### config.mk
export PLATFORM = ihp-sg13g2
export DESIGN_NAME = trig_stamp_ctrl
export DESIGN_NICKNAME = d
export VERILOG_FILES = /design/src/rtl/trig_stamp_ctrl_pkg.sv /design/src/rtl/trig_stamp_ctrl_stamp_fifo.sv /design/src/rtl/trig_stamp_ctrl.sv
export SDC_FILE = /design/constraint.sdc
export NUM_CORES = 1
export LEC_CHECK = 0
export ABC_AREA = 1
export BUFFER_PORTS_ARGS = -buffer_cell sg13g2_buf_4
export CAP_MARGIN = 0
export CORE_ASPECT_RATIO = 0.5
export CORE_MARGIN = 20
export CORE_UTILIZATION = 45
export CTS_CLUSTER_DIAMETER = 200
export CTS_CLUSTER_SIZE = 7
export DETAILED_ROUTE_END_ITERATION = 6
export SLEW_MARGIN = 20
export SYNTH_ARGS = -nofsm -noshare
export SYNTH_HDL_FRONTEND = slang
export SYNTH_SLANG_ARGS = --single-unit
export TNS_END_PERCENT = 10
### constraint.sdc
create_clock -name Clk -period 2.3 [get_ports Clk]
set_input_delay 0.115 -clock Clk [delete_from_list [all_inputs] [get_ports Clk]]
set_output_delay 0.115 -clock Clk [all_outputs]
set_load 0.05 [all_outputs]
### src/rtl/trig_stamp_ctrl_pkg.sv
// Shared constants and the clear-sequencer state encoding for the trigger stamp controller.
package trig_stamp_ctrl_pkg;

  localparam int unsigned BC_WIDTH        = 8;
  localparam int unsigned L1ID_WIDTH_DEF  = 5;

  // Clear sequencer: RUN waits for a command, CLEAR drives the strobe, SETTLE blanks re-triggering.
  typedef enum logic [1:0] {
    ST_RUN    = 2'd0,
    ST_CLEAR  = 2'd1,
    ST_SETTLE = 2'd2
  } clr_state_e;

  // One FIFO entry holds {BC stamp, L1 ID, BC error}.
  function automatic int unsigned entry_width(input int unsigned l1id_w);
    return BC_WIDTH + l1id_w + 1;
  endfunction

  localparam int unsigned ENTRY_WIDTH_DEF = BC_WIDTH + L1ID_WIDTH_DEF + 1;

endpackage

### src/rtl/trig_stamp_ctrl_stamp_fifo.sv
// Synchronous FIFO with flush; head entry is read combinationally from registered storage.
module stamp_fifo #(
  parameter int unsigned DEPTH = 8,
  parameter int unsigned WIDTH = 14
) (
  input  logic                         Clk,
  input  logic                         Reset,
  input  logic                         push,
  input  logic                         pop,
  input  logic                         flush,
  input  logic [WIDTH-1:0]             wdata,
  output logic [WIDTH-1:0]             head_c,
  output logic                         push_acc_c,
  output logic [$clog2(DEPTH):0]       count
);

  localparam int unsigned PTR_W = $clog2(DEPTH);
  localparam int unsigned CNT_W = PTR_W + 1;

  logic [WIDTH-1:0] mem [DEPTH];
  logic [PTR_W-1:0] wr_ptr_q;
  logic [PTR_W-1:0] rd_ptr_q;
  logic [CNT_W-1:0] count_q;
  logic             pop_acc_c;

  // A full FIFO still accepts a push when the head leaves in the same cycle.
  always_comb begin
    pop_acc_c  = pop & ~flush & (count_q != '0);
    push_acc_c = push & ~flush & ((count_q != CNT_W'(DEPTH)) | pop_acc_c);
  end

  // Pointers and occupancy; flush empties the FIFO and rewinds both pointers.
  always_ff @(posedge Clk or negedge Reset) begin
    if (!Reset) begin
      wr_ptr_q <= '0;
      rd_ptr_q <= '0;
      count_q  <= '0;
    end else if (flush) begin
      wr_ptr_q <= '0;
      rd_ptr_q <= '0;
      count_q  <= '0;
    end else begin
      wr_ptr_q <= wr_ptr_q + PTR_W'(push_acc_c);
      rd_ptr_q <= rd_ptr_q + PTR_W'(pop_acc_c);
      count_q  <= count_q + CNT_W'(push_acc_c) - CNT_W'(pop_acc_c);
    end
  end

  // Storage carries no reset; an empty FIFO never exposes it.
  always_ff @(posedge Clk) begin
    if (push_acc_c) mem[wr_ptr_q] <= wdata;
  end

  assign head_c = (count_q != '0) ? mem[rd_ptr_q] : '0;
  assign count  = count_q;

endmodule

### src/rtl/trig_stamp_ctrl.sv
// L1 trigger time-stamper: stamps BC/L1ID into a FIFO and sequences bunch-counter clears.
module trig_stamp_ctrl
  import trig_stamp_ctrl_pkg::*;
#(
  parameter int unsigned FIFO_DEPTH = 8,
  parameter int unsigned L1ID_WIDTH = L1ID_WIDTH_DEF
) (
  input  logic                  Clk,
  input  logic                  Reset,
  input  logic                  Trigger,
  input  logic                  BCR,
  input  logic                  ECR,
  input  logic [BC_WIDTH-1:0]   BC,
  input  logic                  BCError,
  output logic                  ClearBC,
  output logic                  TrigValid,
  input  logic                  TrigAck,
  output logic [BC_WIDTH-1:0]   TrigBC,
  output logic [L1ID_WIDTH-1:0] TrigL1ID,
  output logic                  TrigErr,
  output logic                  Overflow,
  output logic                  ErrorFlag
);

  localparam int unsigned ENTRY_W = entry_width(L1ID_WIDTH);
  localparam int unsigned CNT_W   = $clog2(FIFO_DEPTH) + 1;

  typedef struct packed {
    logic [BC_WIDTH-1:0]   bc;
    logic [L1ID_WIDTH-1:0] l1id;
    logic                  err;
  } stamp_t;

  clr_state_e            state_q;
  clr_state_e            state_d;
  logic                  clear_bc_q;
  logic [L1ID_WIDTH-1:0] l1id_q;
  logic                  overflow_q;
  logic                  error_q;
  logic                  push_c;
  logic                  pop_c;
  logic                  push_acc_c;
  logic [CNT_W-1:0]      occ;
  stamp_t                wr_entry_c;
  stamp_t                head_c;
  logic [ENTRY_W-1:0]    head_raw_c;

  // ECR discards any coincident trigger or acknowledge.
  always_comb begin
    push_c     = Trigger & ~ECR;
    pop_c      = TrigAck & ~ECR;
    wr_entry_c = '{bc: BC, l1id: l1id_q, err: BCError};
    head_c     = stamp_t'(head_raw_c);
  end

  stamp_fifo #(
    .DEPTH (FIFO_DEPTH),
    .WIDTH (ENTRY_W)
  ) u_fifo (
    .Clk        (Clk),
    .Reset      (Reset),
    .push       (push_c),
    .pop        (pop_c),
    .flush      (ECR),
    .wdata      (ENTRY_W'(wr_entry_c)),
    .head_c     (head_raw_c),
    .push_acc_c (push_acc_c),
    .count      (occ)
  );

  // Clear sequencer state register; ClearBC is registered from the next state.
  always_ff @(posedge Clk or negedge Reset) begin
    if (!Reset) begin
      state_q    <= ST_RUN;
      clear_bc_q <= 1'b0;
    end else begin
      state_q    <= state_d;
      clear_bc_q <= (state_d == ST_CLEAR);
    end
  end

  // Commands only start a clear from RUN; CLEAR and SETTLE always run to completion.
  always_comb begin
    state_d = state_q;
    unique case (state_q)
      ST_RUN:    if (BCR || ECR) state_d = ST_CLEAR;
      ST_CLEAR:  state_d = ST_SETTLE;
      ST_SETTLE: state_d = ST_RUN;
      default:   state_d = ST_RUN;
    endcase
  end

  // L1ID counts every trigger, accepted or dropped; ECR rewinds it.
  always_ff @(posedge Clk or negedge Reset) begin
    if (!Reset)       l1id_q <= '0;
    else if (ECR)     l1id_q <= '0;
    else if (Trigger) l1id_q <= l1id_q + L1ID_WIDTH'(1);
  end

  // Sticky status flags; ECR clears them with priority over a new set.
  always_ff @(posedge Clk or negedge Reset) begin
    if (!Reset) begin
      overflow_q <= 1'b0;
      error_q    <= 1'b0;
    end else if (ECR) begin
      overflow_q <= 1'b0;
      error_q    <= 1'b0;
    end else begin
      if (push_c && !push_acc_c) overflow_q <= 1'b1;
      if (BCError)               error_q    <= 1'b1;
    end
  end

  assign ClearBC   = clear_bc_q;
  assign TrigValid = (occ != '0);
  assign TrigBC    = head_c.bc;
  assign TrigL1ID  = head_c.l1id;
  assign TrigErr   = head_c.err;
  assign Overflow  = overflow_q;
  assign ErrorFlag = error_q;

endmodule

==> impl_results.md, run 1 <==
- Outcome: finished, violations left
- Worst setup EP type: output port
- CP endpoint: TrigBC[2]
- Avg Cell Area, Syn: 16.3 um2
- Longest Clk Path Bufs: 3
- Total number of vias: 5,104
- Number of cell rows: 29
- CP most frequent cell: buf_1
- Register area share after synthesis: 56.5%
- Mapped cell area: 11,400 um2
- CTS tree: built
- Fmax: 511 MHz
- Initial Util: 46.2%
- Drt initial violations: 172
- CP Data Arrival Time: 1.84 ns
- VDD IR max: 22.3 mV
- Drt via density: 5.58
- PwrDens: 524 nW/um2
- Area contributors post-synth: dfrbpq_1 (56%), o21ai_1 (14%), nand2_1 (8.0%), a21oi_1 (3.9%), inv_1 (2.7%)
- IO Port Bufs: 32
- Clock sinks: 131
- Rel. slew slack: 84.2%
- Crit-path max cell delay: 0.22 ns
- Max-slew violations: 0
- Routed wire length: 21.0 mm
- Yosys Warn Count: 1
- Final-report setup violation count: 0
- Synth unique cells: 25
- CP max stage cell: buf_1
- FF+latch count, synth: 131
- DR DRC count: 0
- Critical path class: flop to output port
- Sum Neg Setup Slack: 0 ns
- Highest net fanout along the worst path: 8
- Critical Path Source Type: flop
- Crit path cell chain: buf_1 -> buf_1 -> buf_1 -> buf_1 -> nor2_1 -> o21ai_1 -> o21ai_1 -> a21oi_1 -> buf_4
- RSZ-0062 raised after global routing: false
- Largest family of logic cells by synthesized area: compound AO/OA/AOI/OAI gates
- Global-route wire length before repair: 33.5 mm
- Height of the die: 152 um
- Reg-to-reg startpoint: u_fifo.count[2]$_DFF_PN0_
- Worst r2r dst: u_fifo.mem[2][1]$_DFFE_PP_
- Final period utilization: 85.1%
- Dpl hpwl: 15.5 mm
- XOR/XNOR Fraction of Synth Area: 0.256%
- Vias in the first global route: 5,262
- Layout area overhead: 24.6%
- DRT antenna net count: 0
- Crit-path leading delay family: buffers and inverters
- LEAKAGE: 0.738 uW
- Min-delay worst type: input pin to flop
- R2R depth: 8
- Register clock-pin slew on the reported worst setup and hold paths: 0.02 ns
- Drt pass-1 iters: 4
- Clock latency on the worst-skew pair: 0.36 ns
- Failing checks: max-fanout violations
- Grt ovf: 0
- Gr usage total: 7.03%
- Max Cap Viol: 0
- Share of cells above drive strength 1: 10.2%
- Ports: 33
- Max-fanout violation count: 1
- Diodes inserted: 0
- Die W: 265 um
- Total Nets Final: 928
- Core Footprint: 24,600 um2
- GP Congestion: 0.460
- Reg-to-reg slack, setup: 0.78 ns
- Simple-gate share of the synthesized area: 13.9%
- Number of buffers and inverters on the critical path: 5
- Final min period: 1.96 ns
- Largest net degree at the start of global routing: 17
- Crit. path cell count: 9
- Layout Skew: 0.00588 ns
- H-tree depth: 5
- Die ar.: 40,300 um2
- Avg WL per Cell: 22.9 um
- Root buf cell: buf_8
- Yosys top cell area share: 56.5%
- Yosys top cell by area: dfrbpq_1
- Initial antenna violation count: 0
- Crit path from: u_fifo.rd_ptr_q[2]$_DFF_PN0_
- Final hold slack: 0.0711 ns
- Worst-margin pin slew: 0.396 ns
- Mux cell area share after synthesis: 2.24%
- Synth Instances: 695
- Final Hold Fails: 0
- Number of clock buffers inserted by TritonCTS: 49
- Post-synthesis compound-gate area fraction: 19.3%
- Critical Path RT: 2.18 ns
- Tap cells: 0
[final cells by class]
class	instances	area, um2
multi-input cells	457	4060
inverters	59	328
clock buffers	49	1500
tie cells	112	813
fillers	1320	10400
clock inverters	3	16.3
repair buffers	103	1020
flip-flops and latches	131	6420
[synth_stat cells]
library cell  count
nor2b_2           1
a21oi_2           1
nand3_1           9
tiehi             1
buf_8             7
nand2_2           4
buf_1            16
nand2_1         126
a21oi_1          49
nor2_2            2
nor2_1           29
dfrbpq_1        131
nor3_1           10
inv_4             1
buf_2            14
inv_1            57
a22oi_1          14
inv_2             1
nor2b_1           4
buf_4            10
mux2_1           14
xor2_1            2
and3_1            2
o21ai_1         174
nand2b_1         16
[registers in the layout (all words and copies together) (netlist names)]
register         cells
u_fifo.wr_ptr_q      3
u_fifo.count         4
Overflow             1
l1id_q               5
u_fifo.mem         112
state_q              2
u_fifo.rd_ptr_q      3
ErrorFlag            1
[through the flow]
step | instances | cell area, um2 | power (uW) | util, % | worst slack, ns
finish | 914 | 14200 | 7410 | 57.6 | 0.342
global placement | 858 | 12600 | 4510 | 51.1 | 0.776
global route | 914 | 14200 | 7660 | 57.6 | 0.207
floorplan | 806 | 12200 | 4210 | - | 1.11
CTS | 914 | 14200 | 7430 | 57.6 | 0.330
detailed placement | 858 | 12600 | 4530 | 51.1 | 0.722
[worst min-delay path by stage]
stage | startpoint | end | cells past startpoint
global placement | state_q[1]$_DFF_PN0_ | state_q[1]$_DFF_PN0_ | 1
global route | BC[5] | u_fifo.mem[5][11]$_DFFE_PP_ | 3
finish | ECR | ErrorFlag$_DFFE_PN0P_ | 3
CTS | BC[0] | u_fifo.mem[6][6]$_DFFE_PP_ | 3
detailed placement | state_q[1]$_DFF_PN0_ | state_q[1]$_DFF_PN0_ | 1
floorplan | Reset | ErrorFlag$_DFFE_PN0P_ | 0
[placed cells by master (no fill, tap or decap)]
cell,Yosys,layout
o21ai_1,174,174
dfrbpq_1,131,131
nand2_1,126,126
tiehi,1,112
buf_1,16,65
inv_1,57,60
a21oi_1,49,49
buf_8,7,33
buf_4,10,32
nor2_1,29,29
nand2b_1,16,16
buf_16,0,16
mux2_1,14,14
a22oi_1,14,14
nor3_1,10,10
nand3_1,9,9
nand2_2,4,4
nor2b_1,4,4
dlygate4sd3_1,0,4
nor2_2,2,2
xor2_1,2,2
and3_1,2,2
buf_2,14,2
nor2b_2,1,1
a21oi_2,1,1
inv_2,1,1
inv_4,1,1
[power by group]
group          switching (uW)  internal (uW)  total (uW)
logic                     591            345         935
clock network             840           2060        2900
registers                 104           3470        3570
total                    1530           5870        7410
[routing by layer]
metal	share of wire, %	vias up	track usage, %	routed length, um
Metal1	-	2746	-	-
Metal2	50	2306	15.7	10500
Metal3	49	52	12.6	10200
Metal4	1.3	0	0	266
Metal5	0	-	0	0
[logic make-up (layout without fill, tap and decap cells)]
logic type	Yosys count	in the layout
DFF	131	131
xor gates and xnor gates	2	2
muxes	14	14
AOI/OAI and AO/OA	238	238
other	1	112
buffers and inverters	106	214
and+or+nand+nor	203	203
[repair_timing]
action / 4_1_cts / 5_1_grt
hold buffers: 4 / 0
hold endpoints to repair: 9 / 0
setup buffers: 0 / 0
gates resized for setup: 0 / 0
[worst reg2reg max path, stage by stage, from the launching register on]
cell,delay [ns]
dfrbpq_1,0.22
inv_1,0.06
nand3_1,0.07
nand2_2,0.12
nor2_2,0.11
nand3_1,0.25
buf_1,0.24
buf_1,0.20
o21ai_1,0.12
No activity file was read; power rests on OpenSTA's default activity.
==> run 2: changes to the inputs <==
CORE_UTILIZATION = 65   (was 45)
PLACE_DENSITY = 0.95   (was default)
==> impl_results.md, run 2 (synthesis gave the netlist of run 1 again) <==
- Crit-path max cell delay: 0.29 ns (+0.07 ns)
- H-tree depth: 5 (unchanged)
- Number of clock buffers inserted by TritonCTS: 49 (unchanged)
- Layout area overhead: 24.3%
- Die W: 227 um (-14%)
- Commonest non-fill, non-tap cells in the layout: o21ai_1 (174), dfrbpq_1 (131), nand2_1 (126)
- Highest net fanout along the worst path: 8 (unchanged)
- Height of the die: 133 um (-12%)
- Sw Ratio: 22.7% (+2.0 points)
- RSZ-0062 raised after global routing: false
- Clock sinks: 131 (unchanged)
- Number of cell rows: 24 (-17%)
- GP Congestion: 0.471 (+2.4%)
- Critical Path Source Type: flop
- Max reg flops: 112 (unchanged)
- Die ar.: 30,300 um2 (-25%)
- NetSw: 1730 uW (+13%)
- PwrDens: 538 nW/um2 (+2.8%)
- Worst-margin pin slew: 0.352 ns (-0.0437 ns)
- Crit-path leading delay family: buffers and inverters
- Gr usage total: 12.9% (+5.9 points)
- Outcome: finished, violations left
- Pint: 5870 uW (about the same)
- Layout Skew: 0.0133 ns (+0.00741 ns)
- Dpl hpwl: 15.7 mm (+0.93%)
- Global-route wire length before repair: 44.8 mm (+34%)
- Diodes inserted: 0 (unchanged)
- CP Data Arrival Time: 1.89 ns (+0.05 ns)
- Final Instance Area: 14,100 um2 (-0.20%)
- Core Footprint: 16,900 um2 (-31%)
- CTS tree: built
- Final core occ: 83.4% (+26 points)
- Share of cells above drive strength 1: 10.2% (+0.045 points)
- Final Hold Fails: 0 (unchanged)
- Rel. slew slack: 86.0% (+1.7 points)
- Initial antenna violation count: 0 (unchanged)
- Number of buffers and inverters on the critical path: 4 (-1)
- Largest net degree at the start of global routing: 17 (unchanged)
- Final min period: 2.01 ns (+0.0493 ns)
- Setup slack at placement: 0.837 ns (+0.115 ns)
- Critical path class: flop to output port
- Post-CTS setup buffer count: 0 (unchanged)
- Register clock-pin slew on the reported worst setup and hold paths: 0.03 ns (about the same)
- Failing checks: max-fanout violations
- Total number of vias: 6,394 (+25%)
- Avg WL per Cell: 32.3 um (+41%)
- Vias in the first global route: 6,136 (+17%)
- Reg with most FFs: u_fifo.mem
- Final setup margin: 0.293 ns (-0.0493 ns)
- IO Port Bufs: 32 (unchanged)
- Drt via density: 7.03 (+26%)
- Critical Path RT: 2.18 ns (about the same)
- Seq pwr share: 47.3% (-0.9 points)
- Sum Neg Setup Slack: 0 ns (unchanged)
- CP most frequent cell: o21ai_1
- Root buf cell: buf_8
- Tap cells: 0 (unchanged)
- Ports: 33 (unchanged)
- Final period utilization: 87.3% (+2.1 points)
- Max-slew violations: 0 (unchanged)
- DR DRC count: 0 (unchanged)
- Initial Util: 67.1% (+21 points)
- Worst setup EP type: output port
- LEAKAGE: 0.313 uW (-58%)
- VDD IR max: 7.98 mV (-64%)
- Crit path cell chain: inv_1 -> buf_1 -> buf_1 -> a21oi_1 -> o21ai_1 -> o21ai_1 -> o21ai_1 -> a21oi_1 -> buf_4
- Grt ovf: 0 (unchanged)
- Drt pass-1 iters: 5 (+1)
- Clock latency on the worst-skew pair: 0.37 ns (about the same)
- Routed wire length: 29.4 mm (+40%)
- Total Nets Final: 924 (-0.43%)
- Drt initial violations: 812 (+370%)
- Longest Clk Path Bufs: 3 (unchanged)
- Max Cap Viol: 0 (unchanged)
- Fmax: 498 MHz (-2.5%)
- Comb power frac: 13.8% (+1.2 points)
- Most common cell after layout, fill and taps aside: o21ai_1
- Final-report setup violation count: 0 (unchanged)
- Clk pwr share: 38.9% (-0.3 points)
- Final hold slack: 0.0975 ns (+0.0264 ns)
- CP max stage cell: dfrbpq_1
- Placed cell area: 12,500 um2 (-0.23%)
- Max-fanout violation count: 1 (unchanged)
- Min-delay worst type: input pin to flop
- DRT antenna net count: 0 (unchanged)
==> run 2: changes by cell type in the layout (fill, tap and decap cells not counted) <==
cell,previous run,this run
buf_1,65,61
==> run 2: worst paths after layout <==
path,slack (ns),to,cells past startpoint,start
min in group asynchronous,0.34,l1id_q[1]$_DFFE_PN0P_,2,Reset
max reg2reg,0.57,u_fifo.mem[3][10]$_DFFE_PP_,10,u_fifo.count[2]$_DFF_PN0_
min,0.1,u_fifo.mem[1][11]$_DFFE_PP_,3,BC[5]
max,0.29,TrigL1ID[2],9,u_fifo.rd_ptr_q[2]$_DFF_PN0_
min reg2reg,0.25,state_q[1]$_DFF_PN0_,1,state_q[1]$_DFF_PN0_
max in group asynchronous,1.42,u_fifo.wr_ptr_q[1]$_DFF_PN0_,4,Reset
==> run 2: through the flow <==
step                      power (uW)  std cells
after floorplan                 4210        806
after global placement          4490        854
after detailed placement        4530        854
after CTS                       7550        910
after global routing            7780        910
final                           7600        910
==> run 2: tightest hold or removal path: cells and delay by family <==
| kind | cells | cell delay [ns] |
|---|---|---|
| buf+inv | 2 | 0.21 |
| compound gates | 1 | 0.10 |
==> run 2: cell type report <==
| cell class | count | area [um2] |
|---|---|---|
| multi-input cells | 457 | 4060 |
| flip-flops and latches | 131 | 6420 |
| clock buffers | 49 | 1500 |
| fillers | 483 | 2810 |
| clock inverters | 3 | 16.3 |
| repair buffers | 99 | 991 |
| tie cells | 112 | 813 |
| inverters | 59 | 328 |
==> run 2: per-layer routing <==
metal   wire (um)  vias up  track usage [%]
Metal5        335        -            0.263
Metal4       4370       41             3.37
Metal3      11300      646             17.8
Metal2      13500     2971             32.7
Metal1          -     2736                -
==> run 2: what timing repair did <==
item / in CTS / in global routing
hold buffers: 4 / 0
gates resized for setup: 0 / 0
endpoints found under the hold margin: 10 / 0
==> run 2: power groups by stage <==
| stage | Clock (uW) | Sequential, uW | Combinational (uW) |
|---|---|---|---|
| finish | 2950 | 3600 | 1050 |
| global route | 3050 | 3610 | 1120 |
| CTS | 2940 | 3590 | 1030 |
| detailed placement | 0 | 3600 | 938 |
| global placement | 0 | 3580 | 902 |
| floorplan | 0 | 3580 | 634 |
==> run 3: changes to the inputs <==
CORE_UTILIZATION = 60   (was 65)
PLACE_DENSITY = 0.93   (was 0.95)
clock period = 2.1 ns   (was 2.3 ns; I/O delays follow)
==> impl_results.md, run 3 (synthesis gave the netlist of run 1 again) <==
- Outcome: finished, violations left
- Failing checks: max-fanout violations
- Die W: 235 um (+3.4%)
- IO Port Bufs: 32 (unchanged)
- GRT busiest layer: Metal2
- Metal2 track demand over resource: 30.0% (-2.7 points)
- Worst setup EP type: output port
- Min-delay worst type: input pin to flop
- H-tree depth: 5 (unchanged)
- Reg with most FFs: u_fifo.mem
- Metal4 Track Usage GR: 2.23% (-1.1 points)
- Drt initial violations: 739 (-9.0%)
- Critical path class: flop to output port
- Metal3 Use GR: 17.1% (-0.64 points)
- Tap cells: 0 (unchanged)
- Total Nets Final: 936 (+1.3%)
- Sum Neg Setup Slack: 0 ns (unchanged)
- Grt ovf: 0 (unchanged)
- Clock latency on the worst-skew pair: 0.37 ns (about the same)
- Final Instance Area: 14,200 um2 (+0.60%)
- Post-CTS setup buffer count: 0 (unchanged)
- Vias in the first global route: 6,118 (-0.29%)
- Critical Path RT: 2.00 ns (-0.18 ns)
- CP max stage cell: buf_1
- Clock sinks: 131 (unchanged)
- Height of the die: 137 um (+2.9%)
- Root buf cell: buf_8
- DRT antenna net count: 0 (unchanged)
- Dpl hpwl: 15.7 mm (about the same)
- LEAKAGE: 0.397 uW (+27%)
- Multi-input gate area: 4060 um2 (unchanged)
- # fillers: 600 (+24%)
- Layout Skew: 0.00821 ns (-0.00508 ns)
- Routed wire length: 29.3 mm (-0.38%)
- Commonest non-fill, non-tap cells in the layout: o21ai_1 (174), dfrbpq_1 (131), nand2_1 (126)
- Core Footprint: 18,400 um2 (+8.5%)
- Register clock-pin slew on the reported worst setup and hold paths: 0.02 ns (about the same)
- Max reg flops: 112 (unchanged)
- Crit path cell chain: inv_1 -> buf_1 -> buf_1 -> buf_1 -> o21ai_1 -> o21ai_1 -> o21ai_1 -> a21oi_1 -> buf_4
- Crit-path max cell delay: 0.23 ns (-0.06 ns)
- CP Data Arrival Time: 1.85 ns (-0.04 ns)
- Number of clock buffers inserted by TritonCTS: 49 (unchanged)
- Longest Clk Path Bufs: 3 (unchanged)
- Global-route wire length before repair: 44.2 mm (-1.5%)
- Max Cap Viol: 0 (unchanged)
- Final period utilization: 93.0%
- Diodes inserted: 0 (unchanged)
- Final Hold Fails: 0 (unchanged)
- Largest net degree at the start of global routing: 17 (unchanged)
- Rel. slew slack: 77.6% (-8.3 points)
- Final-report setup violation count: 0 (unchanged)
- Initial Util: 61.8% (-5.2 points)
- Initial antenna violation count: 0 (unchanged)
- Critical Path Source Type: flop
- Number of cell rows: 25 (+4.2%)
- Placed cell area: 12,600 um2 (+0.68%)
- DR DRC count: 0 (unchanged)
- Gr usage total: 11.9% (-1.0 points)
- Drt via density: 7.04 (+0.26%)
- Highest net fanout along the worst path: 8 (unchanged)
- VDD IR max: 7.61 mV (-4.7%)
- CTS tree: built
- PwrDens: 586 nW/um2 (+8.9%)
- Most common cell after layout, fill and taps aside: o21ai_1
- GP Congestion: 0.458 (-2.8%)
- RSZ-0062 raised after global routing: false
- Die ar.: 32,200 um2 (+6.3%)
- Register area: 6420 um2 (unchanged)
- Share of cells above drive strength 1: 9.98% (-0.24 points)
- Avg WL per Cell: 31.8 um (-1.7%)
- Max-fanout violation count: 1 (unchanged)
- Worst-margin pin slew: 0.561 ns (+0.209 ns)
- Max-slew violations: 0 (unchanged)
- Drt pass-1 iters: 5 (unchanged)
- Layout area overhead: 25.1%
- Total number of vias: 6,495 (+1.6%)
- Ports: 33 (unchanged)
- Final min period: 1.95 ns
- Fmax: 512 MHz
run 3: cell count changes in the layout (fill, tap and decap cells not counted):
| cell | delta |
|---|---|
| buf_1 | +13 |
| buf_2 | -1 |
run 3: timing repair:
action                    CTS  global route
hold buffers                4             0
hold endpoints to repair    5             0
resized for setup           0             0
run 3: power by group:
part           switching (uW)  internal, uW  total (uW)
Sequential                146          3800        3950
Clock                     985          2260        3250
Combinational             763           376        1140
run 3: path summary, 6_finish.rpt:
path	from	depth (start not counted)	endpoint	slack, ns
min reg2reg	state_q[1]$_DFF_PN0_	1	state_q[1]$_DFF_PN0_	0.24
max	u_fifo.rd_ptr_q[2]$_DFF_PN0_	9	TrigBC[2]	0.15
max reg2reg	u_fifo.count[1]$_DFF_PN0_	7	u_fifo.mem[6][12]$_DFFE_PP_	0.38
max in group asynchronous	Reset	4	u_fifo.rd_ptr_q[2]$_DFF_PN0_	1.34
min	ECR	3	ErrorFlag$_DFFE_PN0P_	0.05
min in group asynchronous	Reset	2	ErrorFlag$_DFFE_PN0P_	0.29
run 3: stage by stage:
step | util (%) | hold slack, ns | std cells | setup slack (ns) | total power, uW
floorplan | - | 0.202 | 806 | 0.920 | 4610
global placement | 68.7 | 0.236 | 866 | 0.680 | 4920
detailed placement | 68.7 | 0.241 | 866 | 0.614 | 4970
CTS | 77.4 | 0.0433 | 922 | 0.200 | 8270
global route | 77.4 | 0.0490 | 922 | 0.0576 | 8520
finish | 77.4 | 0.0544 | 922 | 0.148 | 8330
run 3: cell type report:
class | instances | share of cell area, %
multi-input combinational | 457 | 28.5
clock inverter | 3 | 0.115
clock buffer | 49 | 10.6
inverter | 59 | 2.31
timing repair buffer | 111 | 7.57
sequential | 131 | 45.2
tie | 112 | 5.72
run 3: layer usage:
layer / wire length (um) / vias up
Metal1: - / 2761
Metal2: 13400 / 3034
Metal3: 11400 / 666
Metal5: 216 / -
Metal4: 4390 / 34
run 3: critical path: cells and delay by family (launching register included):
family	cells	cell delay (ns)
DFF	1	0.19
AOI/OAI and AO/OA	4	0.39
buffers and inverters	5	0.90
